$ cat config.mk
export PLATFORM = asap7
export DESIGN_NAME = multicycle_control
export DESIGN_NICKNAME = d
export VERILOG_FILES = /design/src/rtl/cpu_ctrl_pkg.sv /design/src/rtl/instr_classify.sv /design/src/rtl/multicycle_control.sv
export SDC_FILE = /design/constraint.sdc
export NUM_CORES = 1
export LEC_CHECK = 0
export BUFFER_PORTS_ARGS = -buffer_cell BUFx4_ASAP7_75t_R
export CORE_AREA = 1 1 11.4 11.6
export CORNER = TC
export DETAILED_ROUTE_END_ITERATION = 10
export DIE_AREA = 0 0 12.4 12.6
export GPL_ROUTABILITY_DRIVEN = 0
export MAX_ROUTING_LAYER = M5
export PLACE_DENSITY = 0.75
export SLEW_MARGIN = 15
export SYNTH_ARGS = -nofsm -noshare
export SYNTH_HDL_FRONTEND = slang
export SYNTH_HIERARCHICAL = 1
export SYNTH_MINIMUM_KEEP_SIZE = 0
export SYNTH_SLANG_ARGS = --single-unit
$ cat constraint.sdc
# times in ps, capacitances in fF
create_clock -name clock -period 1465 [get_ports clock]
set_clock_uncertainty 20 [all_clocks]
set_input_delay 146.5 -clock clock [delete_from_list [all_inputs] [get_ports clock]]
set_output_delay 146.5 -clock clock [all_outputs]
set_load 1 [all_outputs]
$ cat src/rtl/cpu_ctrl_pkg.sv
// Shared types and encodings for the LEGv8 multi-cycle controller.
package cpu_ctrl_pkg;

  typedef enum logic [2:0] {FETCH, DECODE, EXEC, MEM, WB, FAULT} ctrl_state_t;

  typedef enum logic [3:0] {
    I_B, I_BL, I_BLT, I_CBZ, I_ADDI, I_ADDS, I_SUBS, I_BR, I_LDUR, I_STUR, I_ILL
  } instr_t;

  localparam logic [2:0] ALUOP_PASSB = 3'b000;
  localparam logic [2:0] ALUOP_ADD   = 3'b010;
  localparam logic [2:0] ALUOP_SUB   = 3'b011;

  localparam logic [5:0]  OP_B     = 6'b000101;
  localparam logic [5:0]  OP_BL    = 6'b100101;
  localparam logic [7:0]  OP_BCOND = 8'b01010100;
  localparam logic [7:0]  OP_CBZ   = 8'b10110100;
  localparam logic [9:0]  OP_ADDI  = 10'b1001000100;
  localparam logic [10:0] OP_ADDS  = 11'b10101011000;
  localparam logic [10:0] OP_SUBS  = 11'b11101011000;
  localparam logic [10:0] OP_BR    = 11'b11010110000;
  localparam logic [10:0] OP_LDUR  = 11'b11111000010;
  localparam logic [10:0] OP_STUR  = 11'b11111000000;

  localparam logic [4:0]  COND_LT  = 5'b01011;

endpackage

$ cat src/rtl/instr_classify.sv
// Combinational opcode classifier; the narrowest opcode fields are tested first.
module instr_classify
  import cpu_ctrl_pkg::*;
(
  input  logic [31:0] opcode,
  output instr_t      cls
);

  logic unusedOpBits;
  assign unusedOpBits = ^opcode[20:5];

  // Only the LT condition is supported; other B.cond encodings are undecodable.
  always_comb begin
    cls = I_ILL;
    if (opcode[31:26] == OP_B)            cls = I_B;
    else if (opcode[31:26] == OP_BL)      cls = I_BL;
    else if (opcode[31:24] == OP_BCOND)   cls = (opcode[4:0] == COND_LT) ? I_BLT : I_ILL;
    else if (opcode[31:24] == OP_CBZ)     cls = I_CBZ;
    else if (opcode[31:22] == OP_ADDI)    cls = I_ADDI;
    else if (opcode[31:21] == OP_ADDS)    cls = I_ADDS;
    else if (opcode[31:21] == OP_SUBS)    cls = I_SUBS;
    else if (opcode[31:21] == OP_BR)      cls = I_BR;
    else if (opcode[31:21] == OP_LDUR)    cls = I_LDUR;
    else if (opcode[31:21] == OP_STUR)    cls = I_STUR;
  end

endmodule

$ cat src/rtl/multicycle_control.sv
// Multi-cycle LEGv8 sequencer: FETCH/DECODE/EXEC/MEM/WB with handshaked memories,
// NZVC flag register, retired-instruction counter and ack-timeout fault trap.
module multicycle_control
  import cpu_ctrl_pkg::*;
#(
  parameter int ACK_TIMEOUT = 16,
  parameter int CNT_W       = 32
)(
  input  logic             clock,
  input  logic             reset,
  input  logic [31:0]      opcode,
  input  logic             alu_n,
  input  logic             alu_z,
  input  logic             alu_v,
  input  logic             alu_c,
  input  logic             db_zero,
  output logic             imem_req,
  input  logic             imem_ack,
  output logic             dmem_req,
  input  logic             dmem_ack,
  output logic             IRWrite,
  output logic             PCWrite,
  output logic             RegWrite,
  output logic             MemWrite,
  output logic             Reg2Loc,
  output logic             ALUSrc,
  output logic             MemToReg,
  output logic             ImmSel,
  output logic             UncondBr,
  output logic             BrTaken,
  output logic             LinkSel,
  output logic [2:0]       ALUOp,
  output logic [3:0]       flags,
  output logic [CNT_W-1:0] retired,
  output logic             illegal,
  output logic             fault
);

  localparam int TW = $clog2(ACK_TIMEOUT + 1);

  ctrl_state_t      state, nextState;
  instr_t           decoded, instr;
  logic [TW-1:0]    waitCnt;
  logic [3:0]       flagReg;
  logic [CNT_W-1:0] retiredReg;
  logic             reqActive, ackSeen, timedOut;
  logic             pcWrite, illegalPulse;

  instr_classify classifier (
    .opcode (opcode),
    .cls    (decoded)
  );

  assign reqActive = (state == FETCH) || (state == MEM);
  assign ackSeen   = ((state == FETCH) && imem_ack) || ((state == MEM) && dmem_ack);
  // An ack on the last allowed cycle still wins over the timeout.
  assign timedOut  = reqActive && !ackSeen && (waitCnt == TW'(ACK_TIMEOUT - 1));

  always_ff @(posedge clock or posedge reset) begin
    if (reset) begin
      state <= FETCH;
    end else begin
      state <= nextState;
    end
  end

  always_comb begin
    nextState = state;
    case (state)
      FETCH:  if (imem_ack) nextState = DECODE;
              else if (timedOut) nextState = FAULT;
      DECODE: nextState = (decoded == I_ILL) ? FETCH : EXEC;
      EXEC: begin
        case (instr)
          I_ADDI, I_ADDS, I_SUBS: nextState = WB;
          I_LDUR, I_STUR:         nextState = MEM;
          default:                nextState = FETCH;
        endcase
      end
      MEM:    if (dmem_ack) nextState = (instr == I_LDUR) ? WB : FETCH;
              else if (timedOut) nextState = FAULT;
      WB:     nextState = FETCH;
      FAULT:  nextState = FAULT;
      default: nextState = FETCH;
    endcase
  end

  always_ff @(posedge clock or posedge reset) begin
    if (reset) begin
      instr      <= I_ILL;
      waitCnt    <= '0;
      flagReg    <= '0;
      retiredReg <= '0;
    end else begin
      if (state == DECODE) instr <= decoded;
      waitCnt <= (reqActive && !ackSeen) ? waitCnt + 1'b1 : '0;
      if ((state == EXEC) && ((instr == I_ADDS) || (instr == I_SUBS)))
        flagReg <= {alu_n, alu_z, alu_v, alu_c};
      if (pcWrite && !illegalPulse) retiredReg <= retiredReg + CNT_W'(1);
    end
  end

  // Every combinational output is forced low while reset is held.
  always_comb begin
    imem_req     = 1'b0;
    dmem_req     = 1'b0;
    IRWrite      = 1'b0;
    pcWrite      = 1'b0;
    RegWrite     = 1'b0;
    MemWrite     = 1'b0;
    Reg2Loc      = 1'b0;
    ALUSrc       = 1'b0;
    MemToReg     = 1'b0;
    ImmSel       = 1'b0;
    UncondBr     = 1'b0;
    BrTaken      = 1'b0;
    LinkSel      = 1'b0;
    ALUOp        = ALUOP_PASSB;
    illegalPulse = 1'b0;
    fault        = 1'b0;
    if (!reset) begin
      case (state)
        FETCH: begin
          imem_req = 1'b1;
          IRWrite  = imem_ack;
        end
        DECODE: begin
          if (decoded == I_ILL) begin
            illegalPulse = 1'b1;
            pcWrite      = 1'b1;
          end
        end
        EXEC: begin
          case (instr)
            I_ADDI: begin
              ALUSrc  = 1'b1;
              ImmSel  = 1'b1;
              ALUOp   = ALUOP_ADD;
              Reg2Loc = 1'b1;
            end
            I_ADDS, I_SUBS: begin
              ALUOp   = (instr == I_SUBS) ? ALUOP_SUB : ALUOP_ADD;
              Reg2Loc = 1'b1;
            end
            I_B, I_BL: begin
              UncondBr = 1'b1;
              BrTaken  = 1'b1;
              pcWrite  = 1'b1;
              RegWrite = (instr == I_BL);
              LinkSel  = (instr == I_BL);
            end
            I_BR: begin
              Reg2Loc = 1'b1;
              BrTaken = 1'b1;
              pcWrite = 1'b1;
            end
            I_CBZ: begin
              BrTaken = db_zero;
              pcWrite = 1'b1;
            end
            I_BLT: begin
              BrTaken = flagReg[3] ^ flagReg[1];
              pcWrite = 1'b1;
            end
            I_LDUR, I_STUR: begin
              ALUSrc = 1'b1;
              ALUOp  = ALUOP_ADD;
            end
            default: ;
          endcase
        end
        MEM: begin
          dmem_req = 1'b1;
          MemWrite = (instr == I_STUR);
          ALUSrc   = 1'b1;
          ALUOp    = ALUOP_ADD;
          pcWrite  = (instr == I_STUR) && dmem_ack;
        end
        WB: begin
          RegWrite = 1'b1;
          pcWrite  = 1'b1;
          MemToReg = (instr == I_LDUR);
        end
        FAULT: fault = 1'b1;
        default: ;
      endcase
    end
  end

  assign PCWrite = pcWrite;
  assign illegal = illegalPulse;
  assign flags   = flagReg;
  assign retired = retiredReg;

endmodule

==> results of run 1 <==
==> state kept, by name, summed over array words and instances (netlist names) <==
name / count
flags: 4
state: 3
retired: 32
instr: 4
waitCnt: 5
==> cell type report <==
type,count,area (µm²),area share [%]
flip-flops and latches,48,18.2,33.4
clock inverters,3,0.467,0.856
repair buffers,79,8.03,14.7
inverters,64,2.81,5.16
clock buffers,5,0.365,0.669
multi-input cells,186,20.3,37.2
tie cells,49,2.14,3.93
well taps,76,2.22,4.07
==> critical path, cell delays in order <==
cell and delay, ps:
BUFx4 21, NOR2x1 13, AND5x1 31, AND5x1 30, OR3x2 36, OR3x1 32, AOI21x1 14, INVx1 9
OR4x1 38, NOR2x1 15, OR2x2 22, AO221x1 25, BUFx4 26
==> synthesized netlist by cell type, drive strengths merged <==
cell type,n,area [µm²]
OA211,2,0.233
AND3,10,0.875
NOR2,10,0.875
OR5,9,1.05
XOR2,3,0.481
AND2,19,1.66
BUF,9,0.700
TIEHI,1,0.0437
INV,64,2.80
OA21,10,1.02
XNOR2,28,4.56
OAI22,1,0.146
AOI221,1,0.204
OR4,21,2.14
NAND2,5,0.437
TIELO,1,0.0437
AO21,9,0.787
AND4,11,1.12
OAI21,5,0.583
AOI21,1,0.117
OR2,10,0.875
AO221,1,0.146
AND5,6,0.700
AOI211,1,0.175
OR3,21,1.85
DFFASRHQN,48,18.2
AO32,2,0.233
==> cells by family after synthesis <==
logic type,after synthesis
AO/OA/AOI/OAI,33
XOR/XNOR,31
buffers and inverters,73
flip-flops,48
other,2
AND/OR/NAND/NOR,122
==> worst min-delay path by stage <==
stage	end	start	slack, ps	cells after the start
after floorplan	retired[31]	retired[31]	47	2
after detailed placement	retired[31]	retired[31]	47	2
after global routing	retired[31]	retired[31]	47	2
final	retired[31]	retired[31]	45	2
after CTS	retired[31]	retired[31]	46	2
after global placement	retired[31]	retired[31]	45	2
==> routing by layer <==
layer  part of all wire, %  wire length [µm]  up-vias  track usage [%]
M7                       0                 0        -                -
M5                     2.7                22        0             1.47
M6                       0                 0        0                -
M4                      10                84       35             2.28
M2                      38               314     1698             14.9
M1                       -                 -     1226                -
M3                      49               403      191             13.0
==> through the flow <==
stage                power, W  utilization, %  setup slack, ps
finish              0.0000568            51.2              839
global route        0.0000593            51.2              831
CTS                 0.0000574            51.2              840
detailed placement  0.0000397            50.5              841
global placement    0.0000395            50.5              841
floorplan           0.0000355               -              853
==> power breakdown <==
group          internal [W]  leakage (nW)  switching [W]  total (W)
Sequential        0.0000250          7.33     0.00000166  0.0000267
Clock            0.00000464         0.637      0.0000134  0.0000180
Combinational    0.00000589          40.7     0.00000616  0.0000121
Total             0.0000355          48.7      0.0000212  0.0000568
==> results.md, run 1 <==
- For this design the static power due to leakage is 48.7 nW.
- The number of cell instances on the worst register-to-register path is 5.
- The number of input and output port buffers inserted is 77.
- The number of global-route vias before repair came to 3054.
- The cell area after layout is 54.5 µm².
- Of all nets on the critical path, the largest fanout is 3.
- The netlist area before placement is 42.1 µm².
- The clock net sink count is 48.
- The count of synthesis-stage warnings from yosys is 33.
- In this run the power density over the cells is 1040 nW/µm².
- The number of fill cells in the layout is 594.
- The die area is 156 µm².
- The number of buffers created by CTS is 5.
- The period utilization is 42.7%.
- The routed wire length is 825 µm.
- By area, the combinational part of the netlist is dominated by simple AND/OR/NAND/NOR gates.
- Of the total synthesized cell area, the portion taken by full adders, half adders and majority gates is 0%.
- The worst vdd rail ir drop is 0.445 mV.
- The top cell types in the final layout, fill and taps aside, are BUFx4 (77), INVx1 (63), DFFASRHQNx1 (48), TIEHIx1 (48), XNOR2x2 (23).
- The starting density of the core is 39.5%.
- At the pin with the least slew margin, the transition time is 167 ps.
- The floorplan has 38 rows.
- The HPWL after detailed placement is 648 µm.
- The overall global routing resource usage is 8.44%.
- In this run the worst setup path terminates at PCWrite.
- The number of DRC violations after detailed routing is 0.
- The synthesized-area fraction occupied by and/or/nand/nor cells is 27.6%.
- Clock tree synthesis selected as its root buffer the cell BUFx2.
- The worst setup path is captured at an output port.
- In this run the worst setup path begins at opcode[23].
- Synthesis instantiated 30 different standard cells from the library.
- The average footprint of a synthesized cell is 0.136 µm².
- Buffers inserted to repair hold after CTS numbered 0.
- In this run the count of I/O pins placed on the die edge is 95.
- The launching element type of the critical path is a primary input.
- Leaving out fill and tap cells, the most frequent cell in the layout is BUFx4.
- The run finished with clean final reports.
- Static timing analysis puts the maximum clock frequency at 1600 MHz.
- The via count is 3150.
- The first global-routing pass estimated 1.37 mm of wire.
- The final antenna diode count is 0.
- From synthesis to final layout, the design area changed by 29.6%.
- The startpoint of the most critical register-to-register path is retired[1].
- After clock tree synthesis, the clock-pin slew on the worst setup and hold paths is 46 ps.
- The maximum clock path buffer count is 2.
- Across all hold checks on the routed design, the worst slack comes to 44.5 ps.
- The post-cts gate resize count is 0.
- The placed cell count is 502.
- Measured against its own limit, the worst slew margin works out to 47.7%.
- Setup repair after global routing left no endpoint under its margin.
- The wire length per cell is 1.62 µm.
- The number of hold-slack violations in the final timing report is 0.
- The number of detailed-route iterations in the first pass is 4.
- TritonCTS built the clock tree.
- The maximum number of pins on one net before global-route repair is 57.
- The critical path in this run is classified as in -> out.
- The number of pins with negative max-slew slack in the final report is 0.
- The fraction of final layout cells sized beyond drive strength 1 is 35.9%.
- In this run, the number of DRC markers left after iteration 0 of detailed routing was 61.
- The number of maximum-capacitance violations is 0.
- The worst path needs 626 ps of the cycle, external delays included.
- The final-layout setup total negative slack is 0 ps.
- Summing the areas of all compound-gate instances in the mapped netlist gives 8.67% of the synthesized area.
- CTS built an H-tree with a depth of 2.
- The critical path arrival is 460 ps.
- The total setup violations reported at the end of the flow is 0.
- After synthesis the netlist holds a flip-flop and latch count of 48.
- After Yosys synthesis, XOR and XNOR cells account for 12.0% of the synthesized area.
- The filler-free cell count of the finished design is 510.
- The share of the yosys chip area belonging to registers is 43.3%.
- The post-synthesis cell count is 309.
- The height of the die is 12.6 µm.
- The die extent in x is 12.4 µm.
- Dividing the detail-routed via count by the number of cells gives 6.18.
- The final net count is 474.
- The worst hold path belongs to the class reg -> reg.
- In this run the critical register-to-register path is captured at retired[25].
- The placed instances occupy a cell area of 53.7 µm².
- For the worst setup path, the data required time is 1299 ps.
- The remaining global-route overflow is 0.
- The count of nets left with antenna violations once routing finished came out at 0.
- The clock reaches the later pin of the worst-skew pair after 58 ps.
- The number of buffers inserted by post-CTS setup repair is 0.
- The floorplan step defined a core boundary enclosing 106 µm².
- In this run the register-to-register setup slack is 1055 ps.
Note: power is estimated with default switching activity, not from simulation.
==> inputs of run 2 (changes only) <==
Clock period 1465 ps to 581 ps, I/O delays scaled along.
==> results.md, run 2 (same netlist as run 1, synthesis figures left out) <==
- The remaining max-slew budget at the tightest pin is 57.9% (was 47.7%).
- The actual transition at the worst max-transition pin came to 135 ps (was 167 ps).
- The die extent in x is 12.4 µm (unchanged).
- The number of hold-slack violations in the final timing report is 0 (unchanged).
- The final antenna diode count came to 0 (unchanged).
- The launching element type of the critical path was a primary input (unchanged).
- The maximum number of pins on one net before global-route repair is 46 (was 57).
- Result of the run: complete, no violations (unchanged).
- Based on the critical path, the design can be clocked at up to 2230 MHz.
- The routed length on M2 is 310 µm (was 314 µm).
- The routed wire length is 838 µm (was 825 µm).
- The period utilization is 77.1%.
- The total M3 wirelength after detailed routing is 412 µm (was 403 µm).
- The number of levels the H-tree was split into is 2 (unchanged).
- The final-layout setup total negative slack is 0 ps (unchanged).
- The wire length of the first global-routing pass was 1.41 mm (was 1.37 mm).
- The number of fill cells in the layout is 554 (was 594).
- The count of antenna-violating nets left after detailed routing is 0 (unchanged).
- The top-level I/O count is 95 (unchanged).
- The number of detailed-route iterations in the first pass came to 3 (was 4).
- Top library cells by usage in the layout, fill and taps aside: BUFx4 (77), INVx1 (63), DFFASRHQNx1 (48), TIEHIx1 (48), XNOR2x2 (23) (unchanged).
- The clock net sink count was 48 (unchanged).
- The violation count after the first detailed-routing iteration is 68 (was 61).
- The number of input and output port buffers inserted was 77 (unchanged).
- The worst path required time came to 503 ps (was 1299 ps).
- The area added between synthesis and finish came to 30.5% (was 29.6%).
- The clock-pin slew reported for the worst setup and hold paths after clock tree synthesis is 46 ps (about the same).
- The standby leakage power is 49.0 nW (was 48.7 nW).
- The placeable core region is 106 µm² (unchanged).
- The critical path arrival is 370 ps (was 460 ps).
- The clock insertion delay at the later pin of the skew report came to 61 ps (was 58 ps).
- The kind of end point of the critical path is an output port (unchanged).
- The clock tree root buffer cell was BUFx2 (unchanged).
- The maximum fanout count along the critical path is 3 (unchanged).
- The cts-stage hold buffer count is 5 (was 0).
- The total setup violations reported at the end of the flow was 0 (unchanged).
- The CTS tree is done (unchanged).
- The starting density of the core came to 39.5% (unchanged).
- The number of DRC violations after detailed routing is 0 (unchanged).
- The maximum clock path buffer count is 2 (unchanged).
- The via count was 3241 (was 3150).
- The worst path needs 448 ps of the cycle, external delays included.
- RSZ-0062 raised after global routing: false (unchanged).
- The wire length per cell is 1.63 µm (was 1.62 µm).
- The area taken by flip-flops and latches came to 18.2 µm² (unchanged).
- The number of pins with negative max-slew slack in the final report is 0 (unchanged).
- The number of maximum-capacitance violations was 0 (unchanged).
- The remaining global-route overflow is 0 (unchanged).
- The number of buffers created by CTS is 5 (unchanged).
- The fraction of final layout cells sized beyond drive strength 1 is 36.7% (was 35.9%).
- The total length of routed M4 wires is 89 µm (was 84 µm).
- The power per unit of standard cell area is 2630 nW/µm² (was 1040 nW/µm²).
- The number of vias per cell is 6.29 (was 6.18).
- The height of the die is 12.6 µm (unchanged).
- The post-cts gate resize count is 0 (unchanged).
- The number of global-route vias before repair came to 3016 (was 3054).
- The number of buffers inserted by post-CTS setup repair is 0 (unchanged).
- The die area is 156 µm² (unchanged).
- The HPWL after detailed placement was 663 µm (was 648 µm).
- The post-route core utilization is 51.6% (was 51.2%).
- The placement row count is 38 (unchanged).
- The most common library cell in the layout ignoring fill and taps is BUFx4 (unchanged).
- The number of flip-flops under the largest register name is 32 (unchanged).
- The final net count is 479 (was 474).
- The class of the tightest hold or removal check is in -> async (was reg -> reg).
- The path type of the worst setup path is in -> out (unchanged).
- The area occupied by multi-input gates is 20.3 µm² (unchanged).
- The worst vdd rail ir drop was 1.18 mV (was 0.445 mV).
- The overall global routing resource usage is 8.71% (was 8.44%).
- The uppermost layer routed is M5 (unchanged).
run 2: cell count changes in the layout (fill, tap and decap cells not counted):
cell | previous run | this run
BUFx2 | 5 | 10
run 2: area by class of cell:
cell class	count	area share, %
clock buffers	5	0.664
tie cells	49	3.91
repair buffers	84	15.3
well taps	76	4.04
multi-input cells	186	37.0
flip-flops and latches	48	33.2
clock inverters	3	0.850
inverters	64	5.13
run 2: final timing paths:
kind                              from     endpoint  slack [ps]  cells past startpoint
min in group clock            dmem_ack     state[1]           9                      3
max in group asynchronous        reset   waitCnt[0]         428                      4
max                         opcode[23]      PCWrite         133                     13
max reg2reg                 retired[1]  retired[27]         169                      5
min                              reset     instr[0]           7                      3
min reg2reg                retired[31]  retired[31]          44                      2
run 2: worst max-delay path, stage by stage:
cell and delay [ps]:
BUFx4 21, NOR2x1 13, AND5x1 31, AND5x1 30
OR3x2 36, OR3x1 32, AOI21x1 14, INVx1 9
OR4x1 38, NOR2x1 15, OR2x2 22, AO221x1 24
BUFx4 25
run 2: metrics by stage:
step / total power, W / hold slack [ps] / setup WS [ps] / instances / cell area, µm²
6_report: 0.000144 / 7.04 / 133 / 515 / 54.9
5_1_grt: 0.000150 / 2.27 / 126 / 515 / 54.9
4_1_cts: 0.000145 / 3.69 / 134 / 515 / 54.9
3_5_place_dp: 0.000100 / 46.2 / 136 / 502 / 53.7
3_3_place_gp: 0.0000996 / 45.5 / 135 / 502 / 53.7
2_1_floorplan: 0.0000895 / 47.1 / 91.0 / 356 / 44.1
run 2: power by group:
part	internal, W	switching, W	leakage, nW	total (W)
Combinational	0.0000153	0.0000159	41.0	0.0000312
Clock	0.0000117	0.0000343	0.637	0.0000460
Sequential	0.0000630	0.00000414	7.33	0.0000672
Total	0.0000900	0.0000543	49.0	0.000144
run 2: routing by layer:
metal,global-route usage (%),vias to the layer above
M7,-,-
M4,2.69,44
M3,13.5,208
M2,14.7,1752
M5,1.89,0
M6,-,0
M1,-,1237
==> inputs of run 3 (changes only) <==
Clock period 581 ps to 420 ps, I/O delays scaled along.
==> results.md, run 3 (same netlist as run 1, synthesis figures left out) <==
- The area added between synthesis and finish was 33.8% (was 30.5%).
- The final net count is 491 (was 479).
- The HPWL after detailed placement is 674 µm (was 663 µm).
- The clock insertion delay at the later pin of the skew report came to 58 ps (was 61 ps).
- The count of antenna-violating nets left after detailed routing is 0 (unchanged).
- The number of pins with negative max-slew slack in the final report came to 0 (unchanged).
- The startpoint of the most critical register-to-register path is retired[0] (was retired[1]).
- The number of DRC violations after detailed routing is 0 (unchanged).
- The number of levels the H-tree was split into is 2 (unchanged).
- The cell area after layout is 56.3 µm² (was 54.9 µm²).
- The worst vdd rail ir drop was 1.83 mV (was 1.18 mV).
- The M4 global-route usage came to 2.54% (was 2.69%).
- The wire length per cell is 1.62 µm (was 1.63 µm).
- The minimum setup slack among reg-to-reg paths came to 32 ps (was 169 ps).
- The die area was 156 µm² (unchanged).
- The worst path required time is 358 ps (was 503 ps).
- The number of flip-flops under the largest register name was 32 (unchanged).
- The remaining global-route overflow is 0 (unchanged).
- The number of cell instances on the worst register-to-register path is 5 (unchanged).
- The top-level I/O count came to 95 (unchanged).
- The number of hold-slack violations in the final timing report is 0 (unchanged).
- The depth of the worst hold-timing path is 3.
- The most common library cell in the layout ignoring fill and taps is BUFx4 (unchanged).
- The kind of end point of the critical path was an output port (unchanged).
- The critical path arrival is 350 ps (was 370 ps).
- The number of global-route vias before repair is 3201 (was 3016).
- The number of fill cells in the layout came to 577 (was 554).
- The smallest clock period supported by the final layout is computed as 412 ps.
- The number of detailed-route iterations in the first pass came to 3 (unchanged).
- RSZ-0062 raised after global routing: false (unchanged).
- The number of input and output port buffers inserted was 77 (unchanged).
- The worst setup slack after placement was 6.41 ps (was 136 ps).
- The startpoint identified for the worst hold timing path is alu_c.
- The power per unit of standard cell area is 3830 nW/µm² (was 2630 nW/µm²).
- The die extent in x is 12.4 µm (unchanged).
- The class of the tightest hold or removal check is in -> reg (was in -> async).
- Crit-path cells: BUFx4 -> INVx2 -> AND5x2 -> AND5x2 -> OR3x2 -> OR3x1 -> AOI21x1 -> INVx1 -> OR4x1 -> NOR2x1 -> OR2x2 -> AO221x1 -> BUFx4 (was BUFx4 -> NOR2x1 -> AND5x1 -> AND5x1 -> OR3x2 -> OR3x1 -> AOI21x1 -> INVx1 -> OR4x1 -> NOR2x1 -> OR2x2 -> AO221x1 -> BUFx4).
- Result of the run: complete, no violations (unchanged).
- The cell with the largest stage delay on the worst path was OR4x1 (unchanged).
- The routing usage on M2 came to 14.9% (was 14.7%).
- The total setup violations reported at the end of the flow is 0 (unchanged).
- The standby leakage power is 51.0 nW (was 49.0 nW).
- The placed instance area is 54.1 µm² (was 53.7 µm²).
- The end of the worst register-to-register path was retired[25] (was retired[27]).
- The wire length of the first global-routing pass came to 1.43 mm (was 1.41 mm).
- The hold-critical path endpoint is flags[0].
- The routed wire length was 856 µm (was 838 µm).
- The starting density of the core is 39.5% (unchanged).
- The worst hold slack after final layout is 3.60 ps (was 7.04 ps).
- The violation count after the first detailed-routing iteration is 86 (was 68).
- The CTS tree is done (unchanged).
- The final-layout setup total negative slack is 0 ps (unchanged).
- The maximum fanout count along the critical path is 3 (unchanged).
- The fraction of final layout cells sized beyond drive strength 1 is 39.2% (was 36.7%).
- The overall global routing resource usage is 8.78% (was 8.71%).
- The M3 track demand over resource in global routing is 13.7% (was 13.5%).
- In the finished design, the share of the clock period the worst path needs comes to 98.0%.
- The maximum clock path buffer count is 2 (unchanged).
- The setup slack after layout came to 8.26 ps (was 133 ps).
- The final antenna diode count is 0 (unchanged).
- The clock-pin slew reported for the worst setup and hold paths after clock tree synthesis came to 43 ps (was 46 ps).
- The longest individual stage delay on the worst path is 41 ps (was 38 ps).
- The maximum number of pins on one net before global-route repair is 33 (was 46).
- The remaining max-slew budget at the tightest pin is 72.1% (was 57.9%).
- The via count is 3247 (was 3241).
- The most congested layer reported by global routing was M2 (unchanged).
- The highest attainable clock frequency is 2430 MHz.
- The number of vias per cell was 6.16 (was 6.29).
- The post-route core utilization is 52.9% (was 51.6%).
- The number of maximum-capacitance violations came to 0 (unchanged).
- The placeable core region is 106 µm² (unchanged).
- The launching element type of the critical path is a primary input (unchanged).
- The clock tree root buffer cell is BUFx2 (unchanged).
- Top library cells by usage in the layout, fill and taps aside: BUFx4 (77), INVx1 (62), DFFASRHQNx1 (48), TIEHIx1 (48), XNOR2x2 (23) (was BUFx4 (77), INVx1 (63), DFFASRHQNx1 (48), TIEHIx1 (48), XNOR2x2 (23)).
- The placement row count is 38 (unchanged).
- The number of buffers created by CTS is 5 (unchanged).
- The path type of the worst setup path is in -> out (unchanged).
- The actual transition at the worst max-transition pin is 89.3 ps (was 135 ps).
- The height of the die came to 12.6 µm (unchanged).
- The clock net sink count is 48 (unchanged).
## run 3: cell count changes in the layout (fill, tap and decap cells not counted), sizes merged
| cell | before | now |
|---|---|---|
| BUF | 89 | 103 |
| CKINVDC | 1 | 0 |
| INV | 66 | 65 |
## run 3: how the worst max path moves through the flow
| stage | start | end | slack (ps) | depth (start not counted) |
|---|---|---|---|---|
| after floorplan | reset | retired[18] | 36 | 6 |
| after global placement | opcode[23] | PCWrite | 8 | 13 |
| after detailed placement | opcode[23] | PCWrite | 6 | 13 |
| after CTS | opcode[23] | PCWrite | 4 | 13 |
| after global routing | opcode[26] | PCWrite | 3 | 13 |
| final | opcode[26] | PCWrite | 8 | 13 |
## run 3: stage by stage
step           power [W]  cells
2_1_floorplan   0.000124    356
3_3_place_gp    0.000139    507
3_5_place_dp    0.000139    507
4_1_cts         0.000216    523
5_1_grt         0.000223    527
6_report        0.000216    527
## run 3: critical path: cells and delay by family
kind,cells,cell delay (ps)
buffers and inverters,4,65
AOI/OAI and AO/OA,2,39
and+or+nand+nor,7,202
## run 3: final cells by class
cell class | instances | area, µm² | share of cell area [%]
Multi-Input combinational cell | 186 | 20.7 | 36.8
Sequential cell | 48 | 18.2 | 32.3
Timing Repair Buffer | 96 | 9.36 | 16.6
Inverter | 64 | 2.83 | 5.02
Tap cell | 76 | 2.22 | 3.94
Tie cell | 49 | 2.14 | 3.81
Clock buffer | 7 | 0.744 | 1.32
Clock inverter | 1 | 0.117 | 0.207
## run 3: repair_timing
item | in CTS | in global routing
setup buffers | 0 | 1
hold buffers | 8 | 3
endpoints found under the setup margin | 0 | 1
gates resized for setup | 0 | 4
hold endpoints to repair | 18 | 3
## run 3: report_power, final
part / internal [W] / total [W] / switching [W]
Sequential: 0.0000872 / 0.0000923 / 0.00000507
Combinational: 0.0000227 / 0.0000463 / 0.0000236
Clock: 0.0000319 / 0.0000770 / 0.0000451
Total: 0.000142 / 0.000216 / 0.0000737
## run 3: routing by layer
metal,wire [µm],up-vias
M4,90,37
M1,-,1260
M2,324,1744
M7,0,-
M6,0,0
M3,416,206
M5,25,0
